==> src/rtl/spi_rx_pkg.sv <==
`default_nettype none
// ============================================================================
// Module   : spi_rx_pkg
// Purpose  : Shared constants, state encoding and helpers for spi_byte_receiver.
// Revision : 1.0 - initial release
// ============================================================================
package spi_rx_pkg;

    localparam int BYTE_W    = 8;
    // Three bits count 0..7; the extra bit leaves headroom for a terminal-count check.
    localparam int BIT_CNT_W = $clog2(BYTE_W) + 1;

    typedef enum logic [0:0] {
        IDLE  = 1'b0,
        SHIFT = 1'b1
    } rx_state_t;

    function automatic logic is_last_bit(input logic [BIT_CNT_W-1:0] cnt);
        return cnt == BIT_CNT_W'(BYTE_W - 1);
    endfunction

endpackage
`default_nettype wire

==> src/rtl/spi_rx_sync.sv <==
`default_nettype none
// ============================================================================
// Module   : spi_rx_sync
// Purpose  : SYNC_STAGES-deep input synchroniser with rising-edge detect.
// Revision : 1.0 - initial release
// ============================================================================
module spi_rx_sync #(
    parameter int   SYNC_STAGES = 2,
    parameter logic RESET_VAL   = 1'b0
) (
    input  logic clock,
    input  logic reset,
    input  logic i_din,
    output logic o_sync,
    output logic o_rise
);

    logic [SYNC_STAGES-1:0] r_chain;
    logic                   r_prev;

    // Resetting to the line's idle level keeps reset release from looking like an edge.
    always_ff @(posedge clock or negedge reset) begin
        if (!reset) begin
            r_chain <= {SYNC_STAGES{RESET_VAL}};
            r_prev  <= RESET_VAL;
        end else begin
            r_chain <= {r_chain[SYNC_STAGES-2:0], i_din};
            r_prev  <= r_chain[SYNC_STAGES-1];
        end
    end

    assign o_sync = r_chain[SYNC_STAGES-1];
    assign o_rise = r_chain[SYNC_STAGES-1] & ~r_prev;

endmodule
`default_nettype wire

==> src/rtl/spi_byte_receiver.sv <==
`default_nettype none
// ============================================================================
// Module   : spi_byte_receiver
// Purpose  : Oversampling SPI (mode 3, MSB first) byte receiver with
//            valid/ack handshake, overrun and framing-error reporting.
//            Optional macro SPI_BYTE_RECEIVER_DC_EN adds spi_dc / data_is_cmd.
// Revision : 1.0 - initial release
// ============================================================================
module spi_byte_receiver
    import spi_rx_pkg::*;
#(
    parameter int SYNC_STAGES  = 2,
    parameter int IDLE_TIMEOUT = 64
) (
    input  logic              clock,
    input  logic              reset,
    input  logic              spi_clk,
    input  logic              spi_data,
`ifdef SPI_BYTE_RECEIVER_DC_EN
    input  logic              spi_dc,
`endif
    input  logic              data_ack,
    output logic [BYTE_W-1:0] data_out,
`ifdef SPI_BYTE_RECEIVER_DC_EN
    output logic              data_is_cmd,
`endif
    output logic              data_valid,
    output logic              overrun,
    output logic              frame_err,
    output logic              busy
);

    localparam int                  c_IDLE_W    = $clog2(IDLE_TIMEOUT + 1);
    localparam logic [c_IDLE_W-1:0] c_IDLE_LAST = c_IDLE_W'(IDLE_TIMEOUT - 1);

    rx_state_t             r_state;
    logic [BIT_CNT_W-1:0]  r_bit_cnt;
    logic [BYTE_W-2:0]     r_shift;
    logic [c_IDLE_W-1:0]   r_idle_cnt;

    logic w_clk_rise;
    logic w_bit;
    logic w_byte_done;
    logic w_unused_clk_lvl;
    logic w_unused_data_rise;

    spi_rx_sync #(
        .SYNC_STAGES (SYNC_STAGES),
        .RESET_VAL   (1'b1)
    ) u_sync_clk (
        .clock  (clock),
        .reset  (reset),
        .i_din  (spi_clk),
        .o_sync (w_unused_clk_lvl),
        .o_rise (w_clk_rise)
    );

    spi_rx_sync #(
        .SYNC_STAGES (SYNC_STAGES),
        .RESET_VAL   (1'b0)
    ) u_sync_data (
        .clock  (clock),
        .reset  (reset),
        .i_din  (spi_data),
        .o_sync (w_bit),
        .o_rise (w_unused_data_rise)
    );

    assign w_byte_done = (r_state == SHIFT) && w_clk_rise && is_last_bit(r_bit_cnt);

    always_ff @(posedge clock or negedge reset) begin
        if (!reset) begin
            r_state    <= IDLE;
            r_bit_cnt  <= '0;
            r_shift    <= '0;
            r_idle_cnt <= '0;
            data_out   <= '0;
            data_valid <= 1'b0;
            overrun    <= 1'b0;
            frame_err  <= 1'b0;
            busy       <= 1'b0;
        end else begin
            frame_err <= 1'b0;

            if (data_ack && data_valid) begin
                data_valid <= 1'b0;
                overrun    <= 1'b0;
            end

            case (r_state)
                IDLE: begin
                    r_idle_cnt <= '0;
                    if (w_clk_rise) begin
                        r_shift   <= {{(BYTE_W-2){1'b0}}, w_bit};
                        r_bit_cnt <= BIT_CNT_W'(1);
                        r_state   <= SHIFT;
                        busy      <= 1'b1;
                    end
                end

                SHIFT: begin
                    if (w_clk_rise) begin
                        // An edge always beats a coincident timeout.
                        r_idle_cnt <= '0;
                        if (w_byte_done) begin
                            data_out   <= {r_shift, w_bit};
                            data_valid <= 1'b1;
                            // A same-cycle ack consumes the old byte, so no overrun.
                            overrun    <= data_valid && !data_ack;
                            r_bit_cnt  <= '0;
                            r_state    <= IDLE;
                            busy       <= 1'b0;
                        end else begin
                            r_shift   <= {r_shift[BYTE_W-3:0], w_bit};
                            r_bit_cnt <= r_bit_cnt + BIT_CNT_W'(1);
                        end
                    end else if (r_idle_cnt == c_IDLE_LAST) begin
                        frame_err  <= 1'b1;
                        r_idle_cnt <= '0;
                        r_bit_cnt  <= '0;
                        r_state    <= IDLE;
                        busy       <= 1'b0;
                    end else begin
                        r_idle_cnt <= r_idle_cnt + c_IDLE_W'(1);
                    end
                end

                default: begin
                    r_state <= IDLE;
                    busy    <= 1'b0;
                end
            endcase
        end
    end

`ifdef SPI_BYTE_RECEIVER_DC_EN
    logic w_dc;
    logic w_unused_dc_rise;

    spi_rx_sync #(
        .SYNC_STAGES (SYNC_STAGES),
        .RESET_VAL   (1'b0)
    ) u_sync_dc (
        .clock  (clock),
        .reset  (reset),
        .i_din  (spi_dc),
        .o_sync (w_dc),
        .o_rise (w_unused_dc_rise)
    );

    // OLED D/C is low for commands, so the flag is the inverted line.
    always_ff @(posedge clock or negedge reset) begin
        if (!reset) begin
            data_is_cmd <= 1'b0;
        end else if (w_byte_done) begin
            data_is_cmd <= ~w_dc;
        end
    end
`endif

endmodule
`default_nettype wire

==> config.mk <==
export PLATFORM = ihp-sg13g2
export DESIGN_NAME = spi_byte_receiver
export DESIGN_NICKNAME = d
export VERILOG_FILES = /design/src/rtl/spi_rx_pkg.sv /design/src/rtl/spi_rx_sync.sv /design/src/rtl/spi_byte_receiver.sv
export SDC_FILE = /design/constraint.sdc
export NUM_CORES = 1
export LEC_CHECK = 0
export BUFFER_PORTS_ARGS = -buffer_cell sg13g2_buf_2
export CAP_MARGIN = 25
export CORE_MARGIN = 20
export CORE_UTILIZATION = 48
export DETAILED_ROUTE_END_ITERATION = 6
export GPL_ROUTABILITY_DRIVEN = 0
export PLACE_DENSITY = 0.79
export SYNTH_ARGS = -nofsm -noshare
export SYNTH_HDL_FRONTEND = slang
export SYNTH_HIERARCHICAL = 1
export SYNTH_SLANG_ARGS = --single-unit
export TNS_END_PERCENT = 50
==> constraint.sdc <==
create_clock -name clock -period 1.37 [get_ports clock]
set_input_delay 0.411 -clock clock [delete_from_list [all_inputs] [get_ports clock]]
set_output_delay 0.411 -clock clock [all_outputs]
set_load 0.02 [all_outputs]
==> results of run 1 <==
power by group:
group | switching [mW] | internal, mW
sequential | 0.0598 | 1.55
combinational | 0.0935 | 0.0794
clock | 0.235 | 0.249
total | 0.388 | 1.87
state kept, by name, indices dropped and copies added (netlist names):
name,flops
r_bit_cnt,4
u_sync_clk/r_chain,2
r_state,1
overrun,1
frame_err,1
r_idle_cnt,7
busy,1
u_sync_clk/r_prev,1
data_valid,1
data_out,8
u_sync_data/r_chain,2
r_shift,7
worst reg2reg max path: stages (launching register included):
cell and delay, ns:
dfrbpq_1 0.17, nor2b_2 0.14, nand2_1 0.17, nor3_1 0.17
buf_1 0.24, mux2_1 0.21
metrics by stage:
| step | worst slack [ns] | instance area [sq um] |
|---|---|---|
| 5_1_grt | 0.0803 | 3020 |
| 3_3_place_gp | 0.202 | 2860 |
| 2_1_floorplan | 0.409 | 2670 |
| 3_5_place_dp | 0.171 | 2860 |
| 4_1_cts | 0.160 | 3020 |
| 6_report | 0.149 | 3020 |
how the worst max path moves through the flow:
stage                              endpoint                         from  slack, ns
floorplan           data_out[0]$_DFFE_PN0P_  u_sync_clk/r_prev$_DFF_PN1_       0.41
detailed placement  data_out[4]$_DFFE_PN0P_  u_sync_clk/r_prev$_DFF_PN1_       0.17
global placement    data_out[1]$_DFFE_PN0P_  u_sync_clk/r_prev$_DFF_PN1_       0.20
finish              data_out[4]$_DFFE_PN0P_  u_sync_clk/r_prev$_DFF_PN1_       0.15
global route        data_out[6]$_DFFE_PN0P_  u_sync_clk/r_prev$_DFF_PN1_       0.08
CTS                 data_out[4]$_DFFE_PN0P_  u_sync_clk/r_prev$_DFF_PN1_       0.16
final cells by class:
class	instances	area [sq um]
Sequential cell	36	1760
Inverter	5	27.2
Multi-Input combinational cell	79	856
Fill cell	278	2330
Timing Repair Buffer	26	218
Clock buffer	9	131
Clock inverter	4	21.8
per-layer routing:
metal   up-vias  part of all wire, %  track usage [%]
Metal2      443                   54             11.8
Metal3       21                   44             6.59
Metal5        -                    0                0
Metal4        0                  2.1                0
Metal1      522                    -                -
==> results_dict.tcl, run 1 <==
set metrics [dict create \
    grt_max_degree 9 \
    wl_metal4_microns 78 \
    finalCriticalPeriod_ns 1.22 \
    slowest_stage "buf_1" \
    startpoint_type "flop" \
    drt-initial-drc-count 55 \
    holdWs_ns 0.195 \
    hold_depth 0 \
    min-delay-path-class "flop to flop" \
    grt.overflow.total 0 \
    ir_drop_uv 5800 \
    final.setup_skew_ns 0.00150 \
    fin_cells 159 \
    path_clk_slew_ns 0.04 \
    drv_fanout 0 \
    ant_nets 0 \
    cts_buffer_depth 2 \
    insertedDiodeCount 0 \
    clockRootBuffer "buf_4" \
    finalSetupViolations 0 \
    critical_path_depth 5 \
    finalCritPeriodShare_pct 89.1 \
    antenna_found_initial 0 \
    yosysWarnings 5 \
    max_freq_mhz 819 \
    vias 986 \
    synth_area_per_cell_sq_um 21.9 \
    cts_sinks 36 \
    via_per_inst 6.20 \
    ctsHtreeMaxLevel 3 \
    num_rows 19 \
    die_area_sq_um 13100 \
    final_core_util_pct 56.5 \
    worst_pin_slew_ns 0.273 \
    p_total_mw 2.26 \
    cts_resized 0 \
    initial_utilization_pct 49.9 \
    post-cts-setup-buffers 0 \
    cts_made_buffers 9 \
    die_w_microns 115 \
    power_density_nw_per_um2 750 \
    area.growth.synth_to_final_pct 13.1 \
    end_kind "flop" \
    dr_wl_metal3_mm 1.65 \
    cp_data_arrival_time_ns 1.33 \
    min_to "u_sync_data/r_chain[1]$_DFF_PN0_" \
    layout_common_cells "dfrbpq_1, buf_2, nor2_1, nand2_1, buf_1" \
    wl_metal2_mm 2.02 \
    dp_hpwl_mm 2.76 \
    taps 0 \
    clock_latency_ns 0.22 \
    grt_pass1_vias 999 \
    status "complete, no violations" \
    slew_violations 0 \
    max_slew_margin_pct 89.1 \
    r2r-start "u_sync_clk/r_prev$_DFF_PN1_" \
    path_cells "nor2b_2 > nand2_1 > nor3_1 > buf_1 > mux2_1" \
    final_common_cell "dfrbpq_1" \
    r2r_end "data_out[4]$_DFFE_PN0P_" \
    cap_violations 0 \
    finalHoldViolations 0 \
    netlist_instances 122 \
    critical-path-top-delay-family "simple AND/OR/NAND/NOR gates" \
    die_y_microns 115 \
    core_region_area_sq_um 5340 \
    critPathKind "flop to flop" \
    wl_per_cell_microns 23.6 \
    grt_pass1_wl_mm 5.95 \
    drt_first_pass_iters 4 \
    path_buf_inv 1 \
    drc 0 \
    syn-num-nets 127 \
    critPathMaxStageDelay_ns 0.24 \
    r2r_slack_ns 0.15 \
    port_buffers 16 \
    cts_hold_buf 0 \
    setup_tns_ns 0 \
    crit_required_ns 1.48 \
    drive_gt1_share_pct 18.2 \
    rr_worst_depth 5 \
    leakage_nw 162 \
    gr-usage-all-layers_pct 4.43 \
    syn_area_sq_um 2670 \
    rsz0062_at_grt "no" \
    cts_tree "built" \
    fin_nets 162 \
    routed_wl_mm 3.75 \
    placed_cells 146 \
    hold_start "u_sync_data/r_chain[0]$_DFF_PN0_" \
    critPathMaxFanout 8 \
    pin_count 17 \
]
Note: power is estimated with default switching activity, not from simulation.
==> run 2: changes to the inputs <==
Settings changed: BUFFER_PORTS_ARGS -buffer_cell sg13g2_buf_2 to -buffer_cell sg13g2_buf_4, SYNTH_HIERARCHICAL 1 to unset.
==> run 2 against run 1 <==
Against the previous run:
- design area increased by 2.8%
- via count decreased by 4.1%
- critical path depth decreased by 1
- setup slack improved by 0.098 ns
- global-route usage increased by 0.089 points
- final cell count decreased by 1.9%
==> results_dict.tcl, run 2 <==
set metrics [dict create \
    status "complete, no violations" \
    drive_gt1_share_pct 20.5 \
    cap_violations 0 \
    dp_slack_ns 0.260 \
    yosys-top-cells-area "dfrbpq_1, mux2_1, nand2_1" \
    grt.overflow.total 0 \
    yosysSeqAreaShare_pct 65.9 \
    slew_violations 0 \
    reg_top3 "data_out (8), r_idle_cnt (7), r_shift (7)" \
    worst_pin_slew_ns 0.295 \
    die_area_sq_um 13200 \
    via_per_inst 6.06 \
    die_y_microns 115 \
    setup_ws_ns 0.247 \
    drv_fanout 0 \
    setup_tns_ns 0 \
    comb_power_share_pct 9.3 \
    antenna_found_initial 0 \
    max_slew_margin_pct 88.2 \
    netlist_instances 121 \
    ys_types 23 \
    p_seq_share_pct 70.0 \
    ant_nets 0 \
    cts_sinks 36 \
    post-cts-setup-buffers 0 \
    power_density_nw_per_um2 741 \
    clock_latency_ns 0.22 \
    finalCritPeriodShare_pct 81.9 \
    syn-num-nets 126 \
    rsz0062_at_grt "no" \
    cts_buffer_depth 2 \
    synth_area_per_cell_sq_um 22.1 \
    die_w_microns 115 \
    wl_per_cell_microns 24.2 \
    leakage_nw 160 \
    routed_wl_mm 3.77 \
    finalSetupViolations 0 \
    port_buffers 16 \
    pin_count 17 \
    vias 946 \
    clockRootBuffer "buf_4" \
    cp_data_arrival_time_ns 1.22 \
    r2r_slack_ns 0.25 \
    ir_drop_uv 8270 \
    drt-initial-drc-count 61 \
    largest_reg_flops 8 \
    min-delay-path-class "flop to flop" \
    cts_hold_buf 0 \
    yosys-top-cells-count "dfrbpq_1, nand2_1, o21ai_1, mux2_1, nor2_1" \
    initial_utilization_pct 50.1 \
    cts_made_buffers 9 \
    drc 0 \
    taps 0 \
    switchingPower_mw 0.392 \
    critPathKind "flop to flop" \
    grt_pass1_vias 963 \
    fin_nets 159 \
    synth_most_common_cell "dfrbpq_1" \
    cts_resized 0 \
    drt_first_pass_iters 4 \
    hold_depth 0 \
    syn_area_sq_um 2680 \
    yosysTopAreaCellShare_pct 65.9 \
    insertedDiodeCount 0 \
    final.setup_skew_ns 0.00259 \
    yosysWarnings 1 \
    final_common_cell "dfrbpq_1" \
    finalCriticalPeriod_ns 1.12 \
    switching_share_pct 17.0 \
    top_register "data_out" \
    ctsHtreeMaxLevel 3 \
    startpoint_type "flop" \
    num_rows 19 \
    rr_worst_depth 4 \
    path_clk_slew_ns 0.04 \
    core_region_area_sq_um 5340 \
    critPathMaxFanout 8 \
    end_kind "flop" \
    grt_max_degree 9 \
    synth_top_cell_by_area "dfrbpq_1" \
    dp_hpwl_mm 2.86 \
    ys.flop_type "dfrbpq_1" \
    gr-usage-all-layers_pct 4.52 \
    grt_pass1_wl_mm 6.04 \
    ys_ff_latch 36 \
    max_freq_mhz 891 \
    finalHoldViolations 0 \
    intPower_mw 1.91 \
    clockPowerShare_pct 20.7 \
    cts_tree "built" \
    crit_required_ns 1.47 \
    layout_common_cells "dfrbpq_1, buf_4, nand2_1, o21ai_1, buf_1" \
    area.growth.synth_to_final_pct 15.8 \
]
==> run 2: layout make-up <==
type | count | area [sq um]
clock inverters | 4 | 21.8
repair buffers | 26 | 312
clock buffers | 9 | 131
flip-flops and latches | 36 | 1760
fillers | 265 | 2240
inverters | 3 | 16.3
multi-input cells | 78 | 856
==> run 2: power groups by stage <==
stage,sequential [mW],clock [mW],combinational (mW)
global placement,1.62,0,0.208
floorplan,1.63,0,0.108
global route,1.62,0.531,0.235
CTS,1.61,0.490,0.218
detailed placement,1.62,0,0.216
finish,1.61,0.476,0.214
==> run 2: layer usage <==
layer,up-vias,GRT usage [%],wire [microns]
Metal5,-,0,0
Metal3,29,6.23,1420
Metal2,400,12.6,2200
Metal4,0,0.0375,145
Metal1,517,-,-
==> run 2: cells by family (layout without fill, tap and decap cells) <==
| family | after synthesis | after routing | share of synthesized area (%) |
|---|---|---|---|
| and+or+nand+nor | 37 | 37 | 12.2 |
| AOI/OAI and AO/OA | 24 | 24 | 9.07 |
| muxes | 10 | 10 | 6.91 |
| DFF | 36 | 36 | 65.9 |
| buffers and inverters | 7 | 42 | 2.17 |
| xor gates and xnor gates | 7 | 7 | 3.79 |
==> run 2: worst paths after layout <==
kind                                             startpoint                          endpoint
min                        u_sync_data.r_chain[0]$_DFF_PN0_  u_sync_data.r_chain[1]$_DFF_PN0_
min reg2reg                u_sync_data.r_chain[0]$_DFF_PN0_  u_sync_data.r_chain[1]$_DFF_PN0_
max                                r_bit_cnt[2]$_DFFE_PN0P_           data_out[6]$_DFFE_PN0P_
max reg2reg                        r_bit_cnt[2]$_DFFE_PN0P_           data_out[6]$_DFFE_PN0P_
min in group asynchronous                             reset            r_shift[1]$_DFFE_PN0P_
max in group asynchronous                             reset           data_out[1]$_DFFE_PN0P_
==> run 2: through the flow <==
step / total power, mW / std cells / cell area, sq um / util (%) / hold WS, ns
global route: 2.38 / 156 / 3100 / 58.0 / 0.201
CTS: 2.32 / 156 / 3100 / 58.0 / 0.193
finish: 2.30 / 156 / 3100 / 58.0 / 0.196
global placement: 1.83 / 143 / 2950 / 55.2 / 0.185
detailed placement: 1.84 / 143 / 2950 / 55.2 / 0.185
floorplan: 1.74 / 121 / 2680 / - / 0.184
==> run 2: worst max-delay path, cell delays in order, from the launching register on <==
cell and delay, ns:
dfrbpq_1 0.22, nor2b_1 0.16, nand4_1 0.30, buf_4 0.18, mux2_1 0.14
==> run 3: changes to the inputs <==
Settings changed: PLACE_DENSITY 0.79 to 0.82.
Clock period 1.37 ns to 1 ns, I/O delays scaled along.
==> run 3 against run 2 <==
Against the previous run:
- first-iteration DRC count up 49%
- sequential cell count did not move
- largest power group unchanged
- sequential share of layout area fell by 1.5 points
- critical path type unchanged
- design area increased by 2.8%
- sequential power increased by 36%
- critical endpoint is now r_bit_cnt[1]$_DFFE_PN0P_
- global-route usage grew 0.27 points
- non-clock buffer count grew 9
==> results_dict.tcl, run 3 (synthesis results as in run 2) <==
set metrics [dict create \
    drc 0 \
    wl_metal2_mm 2.40 \
    cp_data_arrival_time_ns 1.06 \
    critPathKind "flop to flop" \
    via_per_inst 6.12 \
    ant_nets 0 \
    vias 1010 \
    r2r_end "r_bit_cnt[1]$_DFFE_PN0P_" \
    rr_worst_depth 4 \
    r2r_slack_ns 0.05 \
    antenna_found_initial 0 \
    min-delay-path-class "input port to flop" \
    grt_pass1_vias 1018 \
    taps 0 \
    critPathMaxStageDelay_ns 0.21 \
    cts_sinks 36 \
    pin_count 17 \
    hold_start "spi_data" \
    drv_fanout 0 \
    ir_drop_uv 5320 \
    ctsHtreeMaxLevel 3 \
    cap_violations 0 \
    path_cells "and4_2 > and4_2 > a21oi_1 > a21o_1" \
    core_region_area_sq_um 5340 \
    dp_hpwl_mm 3.07 \
    comb_power_share_pct 10.6 \
    slew_violations 0 \
    port_buffers 16 \
    place_area_sq_um 3010 \
    final-seq-area_sq_um 1770 \
    finalCritPeriodShare_pct 95.0 \
    clockRootBuffer "buf_4" \
    num_rows 19 \
    final_common_cell "dfrbpq_1" \
    min_to "u_sync_data.r_chain[0]$_DFF_PN0_" \
    crit_required_ns 1.11 \
    die_area_sq_um 13200 \
    reg_top3 "data_out (8), r_idle_cnt (7), r_shift (7)" \
    fin_nets 168 \
    die_w_microns 115 \
    hold_depth 1 \
    cts_hold_buf 0 \
    initial_utilization_pct 50.1 \
    switchingPower_mw 0.559 \
    die_y_microns 115 \
    end_kind "flop" \
    worst_pin_slew_ns 0.191 \
    finalHoldViolations 0 \
    insertedDiodeCount 0 \
    grt_max_degree 9 \
    gr-usage-all-layers_pct 4.79 \
    layout_common_cells "dfrbpq_1, buf_4, nand2_1, buf_1, o21ai_1" \
    slowest_stage "dfrbpq_1" \
    max_slew_margin_pct 92.4 \
    leakage_nw 156 \
    drive_gt1_share_pct 24.2 \
    drt-initial-drc-count 91 \
    wl_metal4_microns 102 \
    setup_tns_ns 0 \
    clock_latency_ns 0.22 \
    finalCriticalPeriod_ns 0.950 \
    p_seq_share_pct 68.7 \
    cts_tree "built" \
    cpMostUsedCell "and4_2" \
    clockPowerShare_pct 20.7 \
    status "complete, no violations" \
    critPathMaxFanout 5 \
    cts_made_buffers 9 \
    power_density_nw_per_um2 1000 \
    switching_share_pct 17.5 \
    startpoint_type "flop" \
    finalSetupViolations 0 \
    wl_per_cell_microns 24.7 \
    area.growth.synth_to_final_pct 19.0 \
    r2r-start "r_idle_cnt[2]$_DFF_PN0_" \
    grt.overflow.total 0 \
    routed_wl_mm 4.07 \
    dr_wl_metal3_mm 1.57 \
    cts_buffer_depth 2 \
    max_freq_mhz 1050 \
    top_register "data_out" \
    nFillCells 270 \
    path_clk_slew_ns 0.04 \
    p_total_mw 3.19 \
    placed_cells 151 \
    largest_reg_flops 8 \
    drt_first_pass_iters 4 \
    fin_cells 165 \
    intPower_mw 2.63 \
    grt_pass1_wl_mm 6.60 \
    final.setup_skew_ns 0.00261 \
    finalInstanceArea_sq_um 3190 \
    multi_input_area_sq_um 867 \
]
-- run 3: repair_timing --
| item | CTS | global route |
|---|---|---|
| setup buffers | 0 | 1 |
| pin swaps | 1 | 3 |
| hold endpoints to repair | 0 | 0 |
| resized for setup | 0 | 4 |
| endpoints found under the setup margin | 2 | 15 |
-- run 3: layer usage --
metal	vias to the layer above	share of wire [%]	global-route usage, %
Metal5	-	0	0
Metal4	0	2.5	0
Metal3	24	39	6.54
Metal2	448	59	13.5
Metal1	538	-	-
-- run 3: worst max-delay path by stage --
stage / endpoint / depth (start not counted) / from / slack [ns]
3_5_place_dp: r_bit_cnt[1]$_DFFE_PN0P_ / 4 / r_idle_cnt[2]$_DFF_PN0_ / -0.006
2_1_floorplan: r_shift[0]$_DFFE_PN0P_ / 5 / r_bit_cnt[2]$_DFFE_PN0P_ / 0.08
5_1_grt: r_bit_cnt[1]$_DFFE_PN0P_ / 4 / r_idle_cnt[2]$_DFF_PN0_ / -0.007
4_1_cts: r_bit_cnt[1]$_DFFE_PN0P_ / 4 / r_idle_cnt[2]$_DFF_PN0_ / 0.004
3_3_place_gp: r_bit_cnt[2]$_DFFE_PN0P_ / 4 / r_idle_cnt[2]$_DFF_PN0_ / 0.05
6_report: r_bit_cnt[1]$_DFFE_PN0P_ / 4 / r_idle_cnt[2]$_DFF_PN0_ / 0.05
-- run 3: final cells by class --
cell class	count	area share [%]
Sequential cell	36	55.4
Multi-Input combinational cell	78	27.2
Timing Repair Buffer	35	12.1
Clock buffer	9	4.10
Clock inverter	4	0.683
Inverter	3	0.513
-- run 3: power by group through the flow --
| stage | logic (mW) | registers [mW] | clock network (mW) |
|---|---|---|---|
| after global routing | 0.369 | 2.21 | 0.738 |
| after CTS | 0.333 | 2.19 | 0.675 |
| after global placement | 0.314 | 2.21 | 0 |
| after detailed placement | 0.332 | 2.21 | 0 |
| final | 0.338 | 2.19 | 0.662 |
| after floorplan | 0.147 | 2.23 | 0 |
-- run 3: worst max-delay path: cells and delay by family (launching register included) --
family	cells	cell delay [ns]
compound gates	2	0.23
flops	1	0.21
simple gates	2	0.40
-- run 3: metrics by stage --
| step | hold WS (ns) | setup WS [ns] | utilization [%] |
|---|---|---|---|
| global route | 0.147 | -0.00701 | 59.6 |
| finish | 0.166 | 0.0497 | 59.6 |
| CTS | 0.163 | 0.00378 | 59.3 |
| floorplan | 0.184 | 0.0756 | - |
| global placement | 0.184 | 0.0500 | 56.4 |
| detailed placement | 0.185 | -0.00601 | 56.4 |
